==> src/rtl/fetch_byte_queue.sv <==
// fetch_byte_queue
// Fetch stage byte queue between instruction memory and decode. Each cycle
// one instruction byte (selected from the returned 64-bit word by the low
// address bits) may be pushed into a circular byte queue. Decode sees a
// window of up to WIN_BYTES bytes starting at the oldest byte and retires
// bytes from the head with de_consume.
//
// Handshake: a byte is offered when fet_valid=1 and is accepted unless
// flush=1 or the queue is full with nothing popped that cycle (then it is
// dropped and fet_overflow latches). Decode retires
// n = min(de_consume, fet_win_cnt) bytes per cycle; stall_pc asks the PC
// logic to stop issuing while in-flight bytes could still overfill the queue.
//
// Ports:
//   clk, rstn        clock, asynchronous active-low reset
//   mem_data         word fetched LOAD_LATENCY cycles earlier
//   pc_to_fet        byte address of the byte carried in mem_data
//   fet_valid        new byte present this cycle
//   flush            discard all buffered bytes (highest priority)
//   de_consume       bytes decode retires this cycle
//   fet_win          window, byte k at [8k+7:8k], byte 0 = oldest
//   fet_win_cnt      valid bytes in window
//   fet_win_pc       byte address of window byte 0
//   stall_pc         back-pressure to PC logic
//   fet_overflow     sticky: byte arrived while queue was full
//
// Optional feature: define FETCH_BYTE_QUEUE_STATS_EN to add the
// stat_stall_cyc and stat_flush_bytes saturating counters.

`ifndef DATA_W
`define DATA_W 64
`endif
`ifndef ADDR_W
`define ADDR_W 32
`endif

module fetch_byte_queue #(
  parameter int LOAD_LATENCY = 1,
  parameter int QUEUE_DEPTH  = 16,
  parameter int WIN_BYTES    = 15
) (
  input  logic                   clk,
  input  logic                   rstn,
  input  logic [`DATA_W-1:0]     mem_data,
  input  logic [`ADDR_W-1:0]     pc_to_fet,
  input  logic                   fet_valid,
  input  logic                   flush,
  input  logic [3:0]             de_consume,
  output logic [8*WIN_BYTES-1:0] fet_win,
  output logic [3:0]             fet_win_cnt,
  output logic [`ADDR_W-1:0]     fet_win_pc,
  output logic                   stall_pc,
  output logic                   fet_overflow
`ifdef FETCH_BYTE_QUEUE_STATS_EN
  ,
  output logic [31:0]            stat_stall_cyc,
  output logic [31:0]            stat_flush_bytes
`endif
);

  localparam int PW = $clog2(QUEUE_DEPTH);
  localparam int CW = PW + 1;

  logic [7:0]    mem [QUEUE_DEPTH];
  logic [PW-1:0] rd_ptr;
  logic [PW-1:0] wr_ptr;
  logic [CW-1:0] count;

  logic [7:0]    push_byte;
  logic [3:0]    pop_n;
  logic          full;
  logic          push_ok;
  logic          push_drop;
  logic [CW-1:0] count_next;

  // Byte lane inside the 64-bit word is chosen by the low three address bits.
  assign push_byte = mem_data[{pc_to_fet[2:0], 3'b000} +: 8];

  assign fet_win_cnt = (count > CW'(WIN_BYTES)) ? 4'(WIN_BYTES) : 4'(count);
  // Over-requests from decode clamp to what the window actually holds.
  assign pop_n       = (de_consume < fet_win_cnt) ? de_consume : fet_win_cnt;
  assign full        = (count == CW'(QUEUE_DEPTH));
  // A push into a full queue still succeeds when a pop frees a slot.
  assign push_ok     = fet_valid && !flush && (!full || (pop_n != 4'd0));
  assign push_drop   = fet_valid && !flush && full && (pop_n == 4'd0);
  assign count_next  = count + CW'(push_ok) - CW'(pop_n);

  // Threshold leaves room for bytes already in flight from memory.
  assign stall_pc = (count >= CW'(QUEUE_DEPTH - LOAD_LATENCY - 1));

  always_comb begin
    fet_win = '0;
    for (int k = 0; k < WIN_BYTES; k++) begin
      if (CW'(k) < count) begin
        fet_win[8*k +: 8] = mem[rd_ptr + PW'(k)];
      end
    end
  end

  // Storage carries no reset; lanes beyond count are masked in the window.
  always_ff @(posedge clk) begin
    if (push_ok) begin
      mem[wr_ptr] <= push_byte;
    end
  end

  always_ff @(posedge clk or negedge rstn) begin
    if (!rstn) begin
      rd_ptr       <= '0;
      wr_ptr       <= '0;
      count        <= '0;
      fet_win_pc   <= '0;
      fet_overflow <= 1'b0;
    end else if (flush) begin
      // fet_win_pc is left alone; the next push into the empty queue reloads it.
      rd_ptr       <= '0;
      wr_ptr       <= '0;
      count        <= '0;
      fet_overflow <= 1'b0;
    end else begin
      rd_ptr <= rd_ptr + PW'(pop_n);
      wr_ptr <= wr_ptr + PW'(push_ok);
      count  <= count_next;
      if (push_ok && (count_next == CW'(1))) begin
        fet_win_pc <= pc_to_fet;
      end else begin
        fet_win_pc <= fet_win_pc + `ADDR_W'(pop_n);
      end
      if (push_drop) begin
        fet_overflow <= 1'b1;
      end
    end
  end

`ifdef FETCH_BYTE_QUEUE_STATS_EN
  logic [32:0] flush_sum;
  assign flush_sum = {1'b0, stat_flush_bytes} + 33'(count);

  always_ff @(posedge clk or negedge rstn) begin
    if (!rstn) begin
      stat_stall_cyc   <= '0;
      stat_flush_bytes <= '0;
    end else begin
      if (stall_pc && (stat_stall_cyc != '1)) begin
        stat_stall_cyc <= stat_stall_cyc + 32'd1;
      end
      if (flush) begin
        stat_flush_bytes <= flush_sum[32] ? '1 : flush_sum[31:0];
      end
    end
  end
`endif

endmodule

==> config.mk <==
export PLATFORM = ihp-sg13g2
export DESIGN_NAME = fetch_byte_queue
export DESIGN_NICKNAME = d
export VERILOG_FILES = /design/src/rtl/fetch_byte_queue.sv
export SDC_FILE = /design/constraint.sdc
export NUM_CORES = 1
export LEC_CHECK = 0
export BUFFER_PORTS_ARGS = -buffer_cell sg13g2_buf_2
export CAP_MARGIN = 20
export CORE_UTILIZATION = 52
export CTS_CLUSTER_SIZE = 4
export DETAILED_ROUTE_END_ITERATION = 8
export PLACE_DENSITY = 0.74
export SLEW_MARGIN = 15
export SYNTH_ARGS = -nofsm -noshare
export SYNTH_HDL_FRONTEND = slang
export SYNTH_SLANG_ARGS = --single-unit
==> constraint.sdc <==
create_clock -name clk -period 4.6 [get_ports clk]
set_input_delay 0.92 -clock clk [delete_from_list [all_inputs] [get_ports clk]]
set_output_delay 0.92 -clock clk [all_outputs]
set_load 0.005 [all_outputs]
==> results of run 1 <==
==> critical path, stage by stage (launching register included) <==
cell and delay [ns]:
dfrbpq_1 0.30, buf_1 0.25, buf_1 0.26, buf_1 0.25, buf_1 0.26, mux2_1 0.25
mux2_1 0.19, mux2_1 0.21, nor2_1 0.08, nor3_1 0.05, buf_2 0.10
==> cell type report <==
type                            count  area [um2]  area share [%]
Tie cell                          128         929            2.91
Timing Repair Buffer              423        3550            11.1
Clock inverter                     14        76.2           0.238
Clock buffer                       49        1500            4.71
Inverter                           40         238           0.744
Sequential cell                   174        8520            26.7
Multi-Input combinational cell   1260       17100            53.6
==> where the power goes <==
group          total (mW)  switching (mW)  internal [mW]
Sequential           2.52           0.172           2.35
Clock                1.56           0.518           1.04
Combinational        3.47            1.68           1.80
==> worst max-delay path by stage <==
| stage | slack [ns] | endpoint | startpoint | cells past startpoint |
|---|---|---|---|---|
| floorplan | 2.14 | fet_win_pc[14] | de_consume[1] | 15 |
| global placement | 1.09 | fet_win_pc[16] | de_consume[1] | 15 |
| detailed placement | 0.93 | fet_win_pc[16] | de_consume[1] | 15 |
| CTS | 1.16 | fet_win[97] | rd_ptr[0] | 10 |
| global route | 0.98 | fet_win[97] | rd_ptr[0] | 10 |
| finish | 1.13 | fet_win[97] | rd_ptr[0] | 10 |
==> registers in the layout, indices dropped and copies added, names as in the netlist <==
register      count
mem             128
fet_overflow      1
fet_win_pc       32
rd_ptr            4
wr_ptr            4
count             5
==> kinds of logic after synthesis <==
logic type,count (synthesis)
other,1
AOI/OAI and AO/OA,114
DFF,174
xor gates and xnor gates,32
buffers and inverters,243
and+or+nand+nor,579
muxes,535
==> per-stage QoR <==
step | util [%] | cells
5_1_grt | 61.1 | 2088
2_1_floorplan | - | 1805
3_5_place_dp | 58.1 | 2025
6_report | 61.1 | 2088
4_1_cts | 61.1 | 2088
3_3_place_gp | 58.1 | 2025
==> cell usage after synthesis (13+ instances only) <==
library cell | count | area [um2]
a221oi_1 | 23 | 334
a21oi_1 | 25 | 227
nor2b_1 | 35 | 318
mux4_1 | 40 | 1520
nand2_1 | 35 | 254
nor2_1 | 244 | 1770
dfrbpq_1 | 174 | 8520
xnor2_1 | 21 | 305
nand2b_1 | 24 | 218
o21ai_1 | 46 | 417
nand3_1 | 26 | 236
inv_1 | 35 | 191
mux2_1 | 495 | 8980
buf_4 | 16 | 232
buf_1 | 164 | 1190
a22oi_1 | 13 | 141
and2_1 | 37 | 336
nor3_1 | 120 | 1090
==> per-layer routing <==
layer	up-vias	track usage, %	wire length, um
Metal1	6733	-	-
Metal5	-	0	54
Metal3	509	21.1	33000
Metal4	6	0.803	4040
Metal2	6534	30.7	34600
==> run metrics, run 1 <==
Endpoint, Worst Hold fet_overflow; dpl ws 0.933 ns; Setup WS post-layout 1.13 ns; startpoint types flop; total global-route track usage 12.9%; top_reg_cell synth dfrbpq_1; P_leak 1470 nW; Worst-Skew Late Latency 0.38 ns; unrepaired setup endpoints after global routing false; Setup CP Type reg -> out; number of max-slew violations in the final report 0; count of maximum capacitance violations 0; Synth Instances 1678; Final #Nets 2180; Iteration-0 DRC Markers 986; clock root buffer buf_8; # DRC 0; H-tree Lvls 5; CTS buffer count 49; Final HPWL DP 58900 um; die area 70800 um2; largest family of logic cells by synthesized area multiplexers; Tightest Pin Transition 1.02 ns; port bufs 261; r2r startpoint count[1]; Post-CTS Setup Bufs 0; CP endpoint kind output pin; die width 266 um; Compound-Gate Fraction of Synth Area 4.36%; failing checks fanout limit; row count 60; Worst R2R End fet_win_pc[16]; multiplexer area fraction after synthesis 37.8%; max-fanout violation count 1; GPL Wtd Cong 0.636; total power draw 7.56 mW; relative slew slack 59.4%; Simple-Gate Fraction of Synth Area 17.8%; Layout area overhead 15.0%; Final Hold Slack 0.284 ns; Vias/cell 6.60; largest net degree at the start of global routing 17; Non-Filler Cell Area, Final 32000 um2; Max Freq 288 MHz; Tmin final 3.47 ns; dpl cell area 30400 um2; Ports 262; status finished, violations left; drt pass-1 iters 5; TritonCTS clock tree built; most common cell after layout, fill and taps aside mux2_1; vias in the first global route 13800; ratio of cells with drive above 1 in the final layout 15.7%; R2R Setup Slk 1.57 ns; Tightest Hold Check Type reg -> reg; hold depth 2; wire per inst 34.3 um; R2R depth 14; pwr dens 237 nW/um2; VDD IR-drop max 0.00795 V; commonest non-fill, non-tap cells in the layout mux2_1, buf_2, nor2_1, dfrbpq_1, buf_1; register area share after synthesis 30.7%; Hold-fix buffers, CTS 0; initial antenna violation count 0; TritonCTS sink count 174; via count 13800; xor/xnor cell area share of the yosys netlist 1.67%; Critical Path RT 3.68 ns; Clock Skew 0.00896 ns; post_cts resized 0; CTS max path bufs 3; Arrival @ worst endpoint 2.55 ns; Avg Inst Size Synth 16.6 um2; Tcrit/Tclk final 75.4%; Yosys warnings 1; tap cells 0; CP Max Fanout 8; total gr overflow 0; Worst-path clk slew 0.03 ns; Yosys cell types 39; Synth Cell Area 27800 um2; final setup fails 0; post-route ant nets 0; ant diodes 0; Hold Path Origin fet_overflow; Fin Setup TNS 0 ns; global-route wire length before repair 104000 um; Yosys reg bits 174; drt total wl 71700 um; fillers 2642; die height 266 um; initial core utilization 53.2%; core area 52300 um2; final hold vios 0
Power figures use the tool's default switching activity.
==> inputs of run 2 (changes only) <==
--- a/config.mk
+++ b/config.mk
@@ -5,12 +5,13 @@
 export SDC_FILE = /design/constraint.sdc
 export NUM_CORES = 1
 export LEC_CHECK = 0
+export ABC_AREA = 1
 export BUFFER_PORTS_ARGS = -buffer_cell sg13g2_buf_2
 export CAP_MARGIN = 20
 export CORE_UTILIZATION = 52
 export CTS_CLUSTER_SIZE = 4
 export DETAILED_ROUTE_END_ITERATION = 8
-export PLACE_DENSITY = 0.74
+export PLACE_DENSITY = 0.77
 export SLEW_MARGIN = 15
 export SYNTH_ARGS = -nofsm -noshare
 export SYNTH_HDL_FRONTEND = slang
==> constraint.sdc (replaced) <==
create_clock -name clk -period 2.9 [get_ports clk]
set_input_delay 0.58 -clock clk [delete_from_list [all_inputs] [get_ports clk]]
set_output_delay 0.58 -clock clk [all_outputs]
set_load 0.005 [all_outputs]
==> run 2 against run 1 <==
  * The run ends with fanout limit, setup timing unresolved
  * Clock skew shrank 0.0013 ns
  * Register-to-register slack lost 1.6 ns
  * Cell area grew 3.2%
  * Combinational power grew to 2.9 times the previous value
  * Sequential cell count is the same
  * Clock power grew 60%
  * Total power grew 120%
  * Synthesized cell count grew 45%
  * Setup slack lost 1.2 ns
  * Largest cell class unchanged
==> run metrics, run 2 <==
largest net degree at the start of global routing 17 (unchanged); Layout area overhead 21.0%; Ports 262 (unchanged); final setup fails 3 (+3); TritonCTS sink count 174 (unchanged); Arrival @ worst endpoint 3.17 ns (+0.62 ns); P_leak 1350 nW (-8.3%); most common cell in the netlist nand2_1; Vias/cell 6.12 (-7.3%); status finished, violations left; Metal3 Use GR 22.7% (+1.6 points); VDD IR-drop max 0.0158 V (+99%); relative slew slack 76.7% (+17 points); Non-Filler Instances 2982 (+43%); largest area contributor in the netlist dfrbpq_1; max reg flops 128 (unchanged); CTS buffer count 49 (unchanged); Final Hold Slack 0.318 ns (+0.0339 ns); Fin Setup TNS -0.0354 ns (-0.0354 ns); Tmin final 2.93 ns; post-route ant nets 0 (unchanged); Tightest Pin Transition 0.584 ns (-0.433 ns); Yosys cell types 33 (-15%); Tightest Hold Check Type reg -> reg; Metal2 usage 35.0% (+4.3 points); global-route wire length before repair 117000 um (+12%); Critical Path RT 3.14 ns (-0.54 ns); drt pass-1 iters 5 (unchanged); GR Metal4 Demand/Resource 1.85% (+1.0 points); pwr dens 493 nW/um2 (+110%); Setup WS post-layout -0.0285 ns (-1.16 ns); via count 18200 (+32%); largest stage delay on the critical path 0.18 ns (-0.12 ns); Synth Cell Area 27300 um2 (-1.8%); Critical path origin de_consume[2]; max-fanout violation count 1 (unchanged); Worst R2R End fet_win_pc[26]; placed insts 2897 (+43%); GPL Wtd Cong 0.656 (+3.2%); Crit path max-delay family simple AND/OR/NAND/NOR gates; die height 264 um (-0.81%); dpl ws -0.249 ns (-1.18 ns); total global-route track usage 14.5% (+1.6 points); Setup CP Type in -> reg; H-tree Lvls 5 (unchanged); # DRC 0 (unchanged); initial core utilization 52.6% (-0.54 points); Worst-Skew Late Latency 0.38 ns (about the same); Non-Filler Cell Area, Final 33000 um2 (+3.2%); Tcrit/Tclk final 101%; Worst-path clk slew 0.03 ns (about the same); Yosys warnings 1 (unchanged); Levels on crit path 26 (+16); startpoint types input pin; R2R depth 27 (+13); CTS max path bufs 3 (unchanged); Max Freq 341 MHz; CP Max Fanout 4 (-4); die width 264 um (-0.81%); Yosys reg bits 174 (unchanged); gr busiest metal Metal2; tap cells 0 (unchanged); TritonCTS clock tree built; dpl cell area 31100 um2 (+2.5%); final hold vios 0 (unchanged); Most common cell on crit path nand2_2; Final HPWL DP 66500 um (+13%); Synth top area share 31.3% (-1.1 points); number of max-slew violations in the final report 0 (unchanged); count of maximum capacitance violations 0 (unchanged); most common cell after layout, fill and taps aside nand2_1; register area share after synthesis 31.3% (+0.58 points); Iteration-0 DRC Markers 1495 (+52%); CP bufs+invs 4 (-1); initial antenna violation count 0 (unchanged); ant diodes 0 (unchanged); largest reg by FF count mem; Avg Inst Size Synth 11.2 um2 (-32%); Clock Skew 0.00770 ns (-0.00127 ns); die area 69700 um2 (-1.6%); R2R Setup Slk 0 ns (-1.57 ns); row count 60 (unchanged); fillers 2828 (+7.0%); top cells by area, synth dfrbpq_1, o21ai_1, nand2_1; port bufs 261 (unchanged); core area 51800 um2 (-0.83%); Critical Path End fet_win_pc[26]; failing checks fanout limit, setup timing; clock root buffer buf_8; top cells by count, synth nand2_1, o21ai_1, inv_1; top flop regs mem x128, fet_win_pc x32, count x5; ratio of cells with drive above 1 in the final layout 12.9% (-2.8 points); vias in the first global route 16700 (+21%); CP endpoint kind flop; Crit-path slowest cell nand4_1; r2r startpoint count[4]; wire per inst 26.8 um (-22%); Synth Instances 2432 (+45%); total gr overflow 0 (unchanged); unrepaired setup endpoints after global routing true; Hold-fix buffers, CTS 0 (unchanged); top_reg_cell synth dfrbpq_1; drt total wl 79900 um (+11%); commonest non-fill, non-tap cells in the layout nand2_1, o21ai_1, inv_1, buf_2, buf_1; Final #Nets 3074 (+41%)
[run 2: cells by family after synthesis]
family | Yosys count | share of synthesized area (%)
xor+xnor | 30 | 1.60
compound gates | 771 | 26.0
flops | 174 | 31.3
buf+inv | 555 | 13.1
mux | 71 | 4.73
simple gates | 830 | 23.3
other cells | 1 | 0.0266
[run 2: power by group]
group | internal [mW] | total, mW | switching [mW]
Sequential | 3.65 | 3.87 | 0.227
Clock | 1.65 | 2.50 | 0.842
Combinational | 3.37 | 9.90 | 6.54
[run 2: worst min path at each step]
stage | start | to | slack [ns] | depth (start not counted)
finish | mem[12][6] | mem[12][6] | 0.32 | 2
CTS | wr_ptr[0] | wr_ptr[0] | 0.32 | 2
global placement | fet_overflow | fet_overflow | 0.30 | 2
global route | mem[2][0] | mem[2][0] | 0.34 | 2
detailed placement | wr_ptr[0] | wr_ptr[0] | 0.31 | 2
floorplan | fet_overflow | fet_overflow | 0.28 | 2
[run 2: final cells by class]
cell class	instances	area, um2	share of cell area [%]
flip-flops and latches	174	8530	25.9
clock inverters	14	76.2	0.231
repair buffers	565	4760	14.4
multi-input cells	1702	15200	46.2
clock buffers	49	1500	4.56
tie cells	128	929	2.82
inverters	350	1960	5.93
[run 2: metrics by stage]
step / util, % / power (mW)
floorplan: - / 9.63
global placement: 60.1 / 13.2
detailed placement: 60.1 / 13.4
CTS: 63.2 / 16.0
global route: 63.7 / 17.4
finish: 63.7 / 16.3
[run 2: per-layer routing]
| metal | vias up | share of wire [%] | routed length [um] |
|---|---|---|---|
| Metal1 | 8855 | - | - |
| Metal2 | 8381 | 46 | 36800 |
| Metal3 | 983 | 44 | 35000 |
| Metal4 | 20 | 10 | 7950 |
| Metal5 | - | 0.11 | 87 |
[run 2: worst register-to-register path, stage delays in order (launching register included)]
cell and delay (ns):
dfrbpq_2 0.19, buf_8 0.08, inv_8 0.03, nand2_2 0.06, nand2_2 0.04, nand2_2 0.06, nand2_2 0.04, nand2_2 0.07
nand2_2 0.09, nand2_2 0.07, nand2_2 0.05, nor2b_1 0.05, o21ai_1 0.13, nand2_2 0.07, nand3_1 0.06, nand4_1 0.14
nor3_2 0.13, nand4_1 0.18, nor3_2 0.14, nand4_1 0.18, nor3_2 0.18, nand4_1 0.17, buf_1 0.11, buf_2 0.09
o21ai_1 0.11, a21oi_1 0.08, nand3b_1 0.11, o21ai_1 0.05
[run 2: repair_timing]
item                                   CTS  global route
endpoints found under the hold margin    0             0
resized for setup                        0            23
setup buffers                            0            25
setup endpoints to repair                0           124
==> inputs of run 3 (changes only) <==
--- a/config.mk
+++ b/config.mk
@@ -8,6 +8,7 @@
 export ABC_AREA = 1
 export BUFFER_PORTS_ARGS = -buffer_cell sg13g2_buf_2
 export CAP_MARGIN = 20
+export CORE_MARGIN = 17
 export CORE_UTILIZATION = 52
 export CTS_CLUSTER_SIZE = 4
 export DETAILED_ROUTE_END_ITERATION = 8
==> constraint.sdc (replaced) <==
create_clock -name clk -period 2.9 [get_ports clk]
set_input_delay 0.58 -clock clk [delete_from_list [all_inputs] [get_ports clk]]
set_output_delay 0.58 -clock clk [all_outputs]
set_load 0.05 [all_outputs]
==> run 3 against run 2 <==
  * The run ends with fanout limit unresolved
  * Non-clock buffer count increased by 10
  * Global-route usage grew 0.27 points
  * Worst hold slack got worse by 0.0083 ns
  * Via count rose by 0.47%
  * Clock skew is 0.0018 ns higher
  * Total power is 17% higher
  * Register-to-register slack improved by 0.08 ns
  * Sequential cell count unchanged
==> run metrics, run 3 (synthesis gave the netlist of run 2 again) <==
Iteration-0 DRC Markers 1478 (-1.1%); Multi-input gate area 15200 um2 (+0.14%); Final #Nets 3084 (+0.33%); max reg flops 128 (unchanged); number of max-slew violations in the final report 0 (unchanged); total gr overflow 0 (unchanged); ant diodes 0 (unchanged); Ports 262 (unchanged); die height 263 um (-0.38%); Crit-path slowest cell nand4_1; CP Max Fanout 4 (unchanged); Max Freq 352 MHz (+3.1%); vias in the first global route 16900 (+1.3%); relative slew slack 76.5% (-0.15 points); Setup CP Type in -> reg; failing checks fanout limit; final setup fails 0 (-3); P_leak 1340 nW (-1.0%); CP bufs+invs 3 (-1); largest net degree at the start of global routing 17 (unchanged); wire per inst 26.8 um (about the same); Fin Setup TNS 0 ns (+0.0354 ns); Worst-Skew Late Latency 0.38 ns (about the same); status finished, violations left; tap cells 0 (unchanged); startpoint types input pin; most common cell after layout, fill and taps aside nand2_1; clock root buffer buf_8; VDD IR-drop max 0.0322 V (+100%); core area 51800 um2 (unchanged); Worst-path clk slew 0.03 ns (about the same); die width 263 um (-0.38%); TritonCTS clock tree built; Critical path origin de_consume[2]; commonest non-fill, non-tap cells in the layout nand2_1, o21ai_1, inv_1, buf_2, buf_1; Vias/cell 6.12 (+0.13%); final hold vios 0 (unchanged); fillers 2824 (-0.14%); DRT Metal2 WL 37000 um (+0.32%); dpl cell area 31200 um2 (about the same); Non-Filler Cell Area, Final 33100 um2 (+0.46%); initial antenna violation count 0 (unchanged); Metal4 WL 8780 um (+10%); unrepaired setup endpoints after global routing true; largest reg by FF count mem; register area 8530 um2 (unchanged); drt total wl 80100 um (+0.33%); Tcrit/Tclk final 97.9% (-3.0 points); Layout area overhead 21.5%; top flop regs mem x128, fet_win_pc x32, count x5; global-route wire length before repair 119000 um (+1.4%); Most common cell on crit path nand2_2; Critical Path RT 3.14 ns (about the same); pwr dens 576 nW/um2 (+17%); post-route ant nets 0 (unchanged); die area 69200 um2 (-0.76%); H-tree Lvls 5 (unchanged); TritonCTS sink count 174 (unchanged); drt pass-1 iters 5 (unchanged); row count 60 (unchanged); Tmin final 2.84 ns (-0.0884 ns); fin util 63.9% (+0.29 points); max-fanout violation count 1 (unchanged); Non-Filler Instances 2992 (+0.34%); CP endpoint kind flop; port bufs 261 (unchanged); initial core utilization 52.6% (unchanged); ratio of cells with drive above 1 in the final layout 13.4% (+0.46 points); r2r startpoint count[0]; GPL Wtd Cong 0.690 (+5.1%); total global-route track usage 14.8% (+0.27 points); CTS buffer count 49 (unchanged); Clock Skew 0.00952 ns (+0.00182 ns); via count 18300 (+0.47%); Tightest Hold Check Type reg -> reg; Final HPWL DP 66900 um (+0.64%); Hold Path Origin fet_win_pc[28]; CTS max path bufs 3 (unchanged); Crit path max-delay family simple AND/OR/NAND/NOR gates; count of maximum capacitance violations 0 (unchanged); Arrival @ worst endpoint 3.08 ns (-0.09 ns); placed insts 2906 (+0.31%); largest stage delay on the critical path 0.19 ns (about the same); Metal3 wire len 34300 um (-2.1%); # DRC 0 (unchanged); Tightest Pin Transition 0.588 ns (+0.00369 ns)
-- run 3: per-layer routing --
metal / vias to the layer above / part of all wire (%) / track usage (%)
Metal5: - / 0.18 / 0
Metal4: 26 / 11 / 1.98
Metal3: 1034 / 43 / 22.7
Metal2: 8369 / 46 / 36.1
Metal1: 8895 / - / -
-- run 3: worst paths after layout --
path,end,slack (ns),depth (start not counted)
max,fet_win_pc[30],0.06,26
min,fet_win_pc[28],0.31,2
max reg2reg,fet_win_pc[30],0.08,25
min reg2reg,fet_win_pc[28],0.31,2
max in group asynchronous,fet_win_pc[1],1.85,3
min in group asynchronous,fet_win_pc[16],0.44,1
-- run 3: per-stage QoR --
stage / hold WS [ns] / worst slack, ns / total power, mW
4_1_cts: 0.312 / 0.0266 / 18.6
3_5_place_dp: 0.305 / -0.259 / 16.1
2_1_floorplan: 0.293 / -0.100 / 12.2
5_1_grt: 0.328 / -0.159 / 20.2
3_3_place_gp: 0.305 / -0.0882 / 15.8
6_report: 0.310 / 0.0599 / 19.1
-- run 3: power breakdown --
group          switching (mW)  internal [mW]
sequential              0.236           3.65
clock                   0.832           1.65
combinational            9.16           3.56
-- run 3: final cells by class --
cell class	instances	share of cell area (%)
Multi-Input combinational cell	1702	46.0
Timing Repair Buffer	575	14.8
Tie cell	128	2.80
Clock inverter	14	0.230
Sequential cell	174	25.7
Inverter	350	5.92
Clock buffer	49	4.54
-- run 3: what timing repair did --
item | CTS | global route
hold buffers | 0 | 0
pin swaps | 0 | 25
endpoints found under the setup margin | 32 | 134
setup buffers | 0 | 23
resized for setup | 3 | 48
-- run 3: worst register-to-register path, stage delays in order (launching register included) --
cell and delay [ns]:
dfrbpq_2 0.22, inv_4 0.07, nand2_2 0.06, nand2_2 0.05, nand2_2 0.04, nand2_2 0.05
nand2_2 0.06, nand2_2 0.08, nand2_2 0.05, nand3_1 0.11, o21ai_1 0.18, nand2_2 0.07
nand3_1 0.06, nand4_1 0.14, nor3_2 0.13, nand4_1 0.15, nor3_2 0.13, nand4_1 0.17
nor3_2 0.15, nand4_1 0.19, nor3_2 0.18, buf_2 0.13, nand2_2 0.04, nand2b_1 0.05
a21oi_1 0.06, o21ai_1 0.08
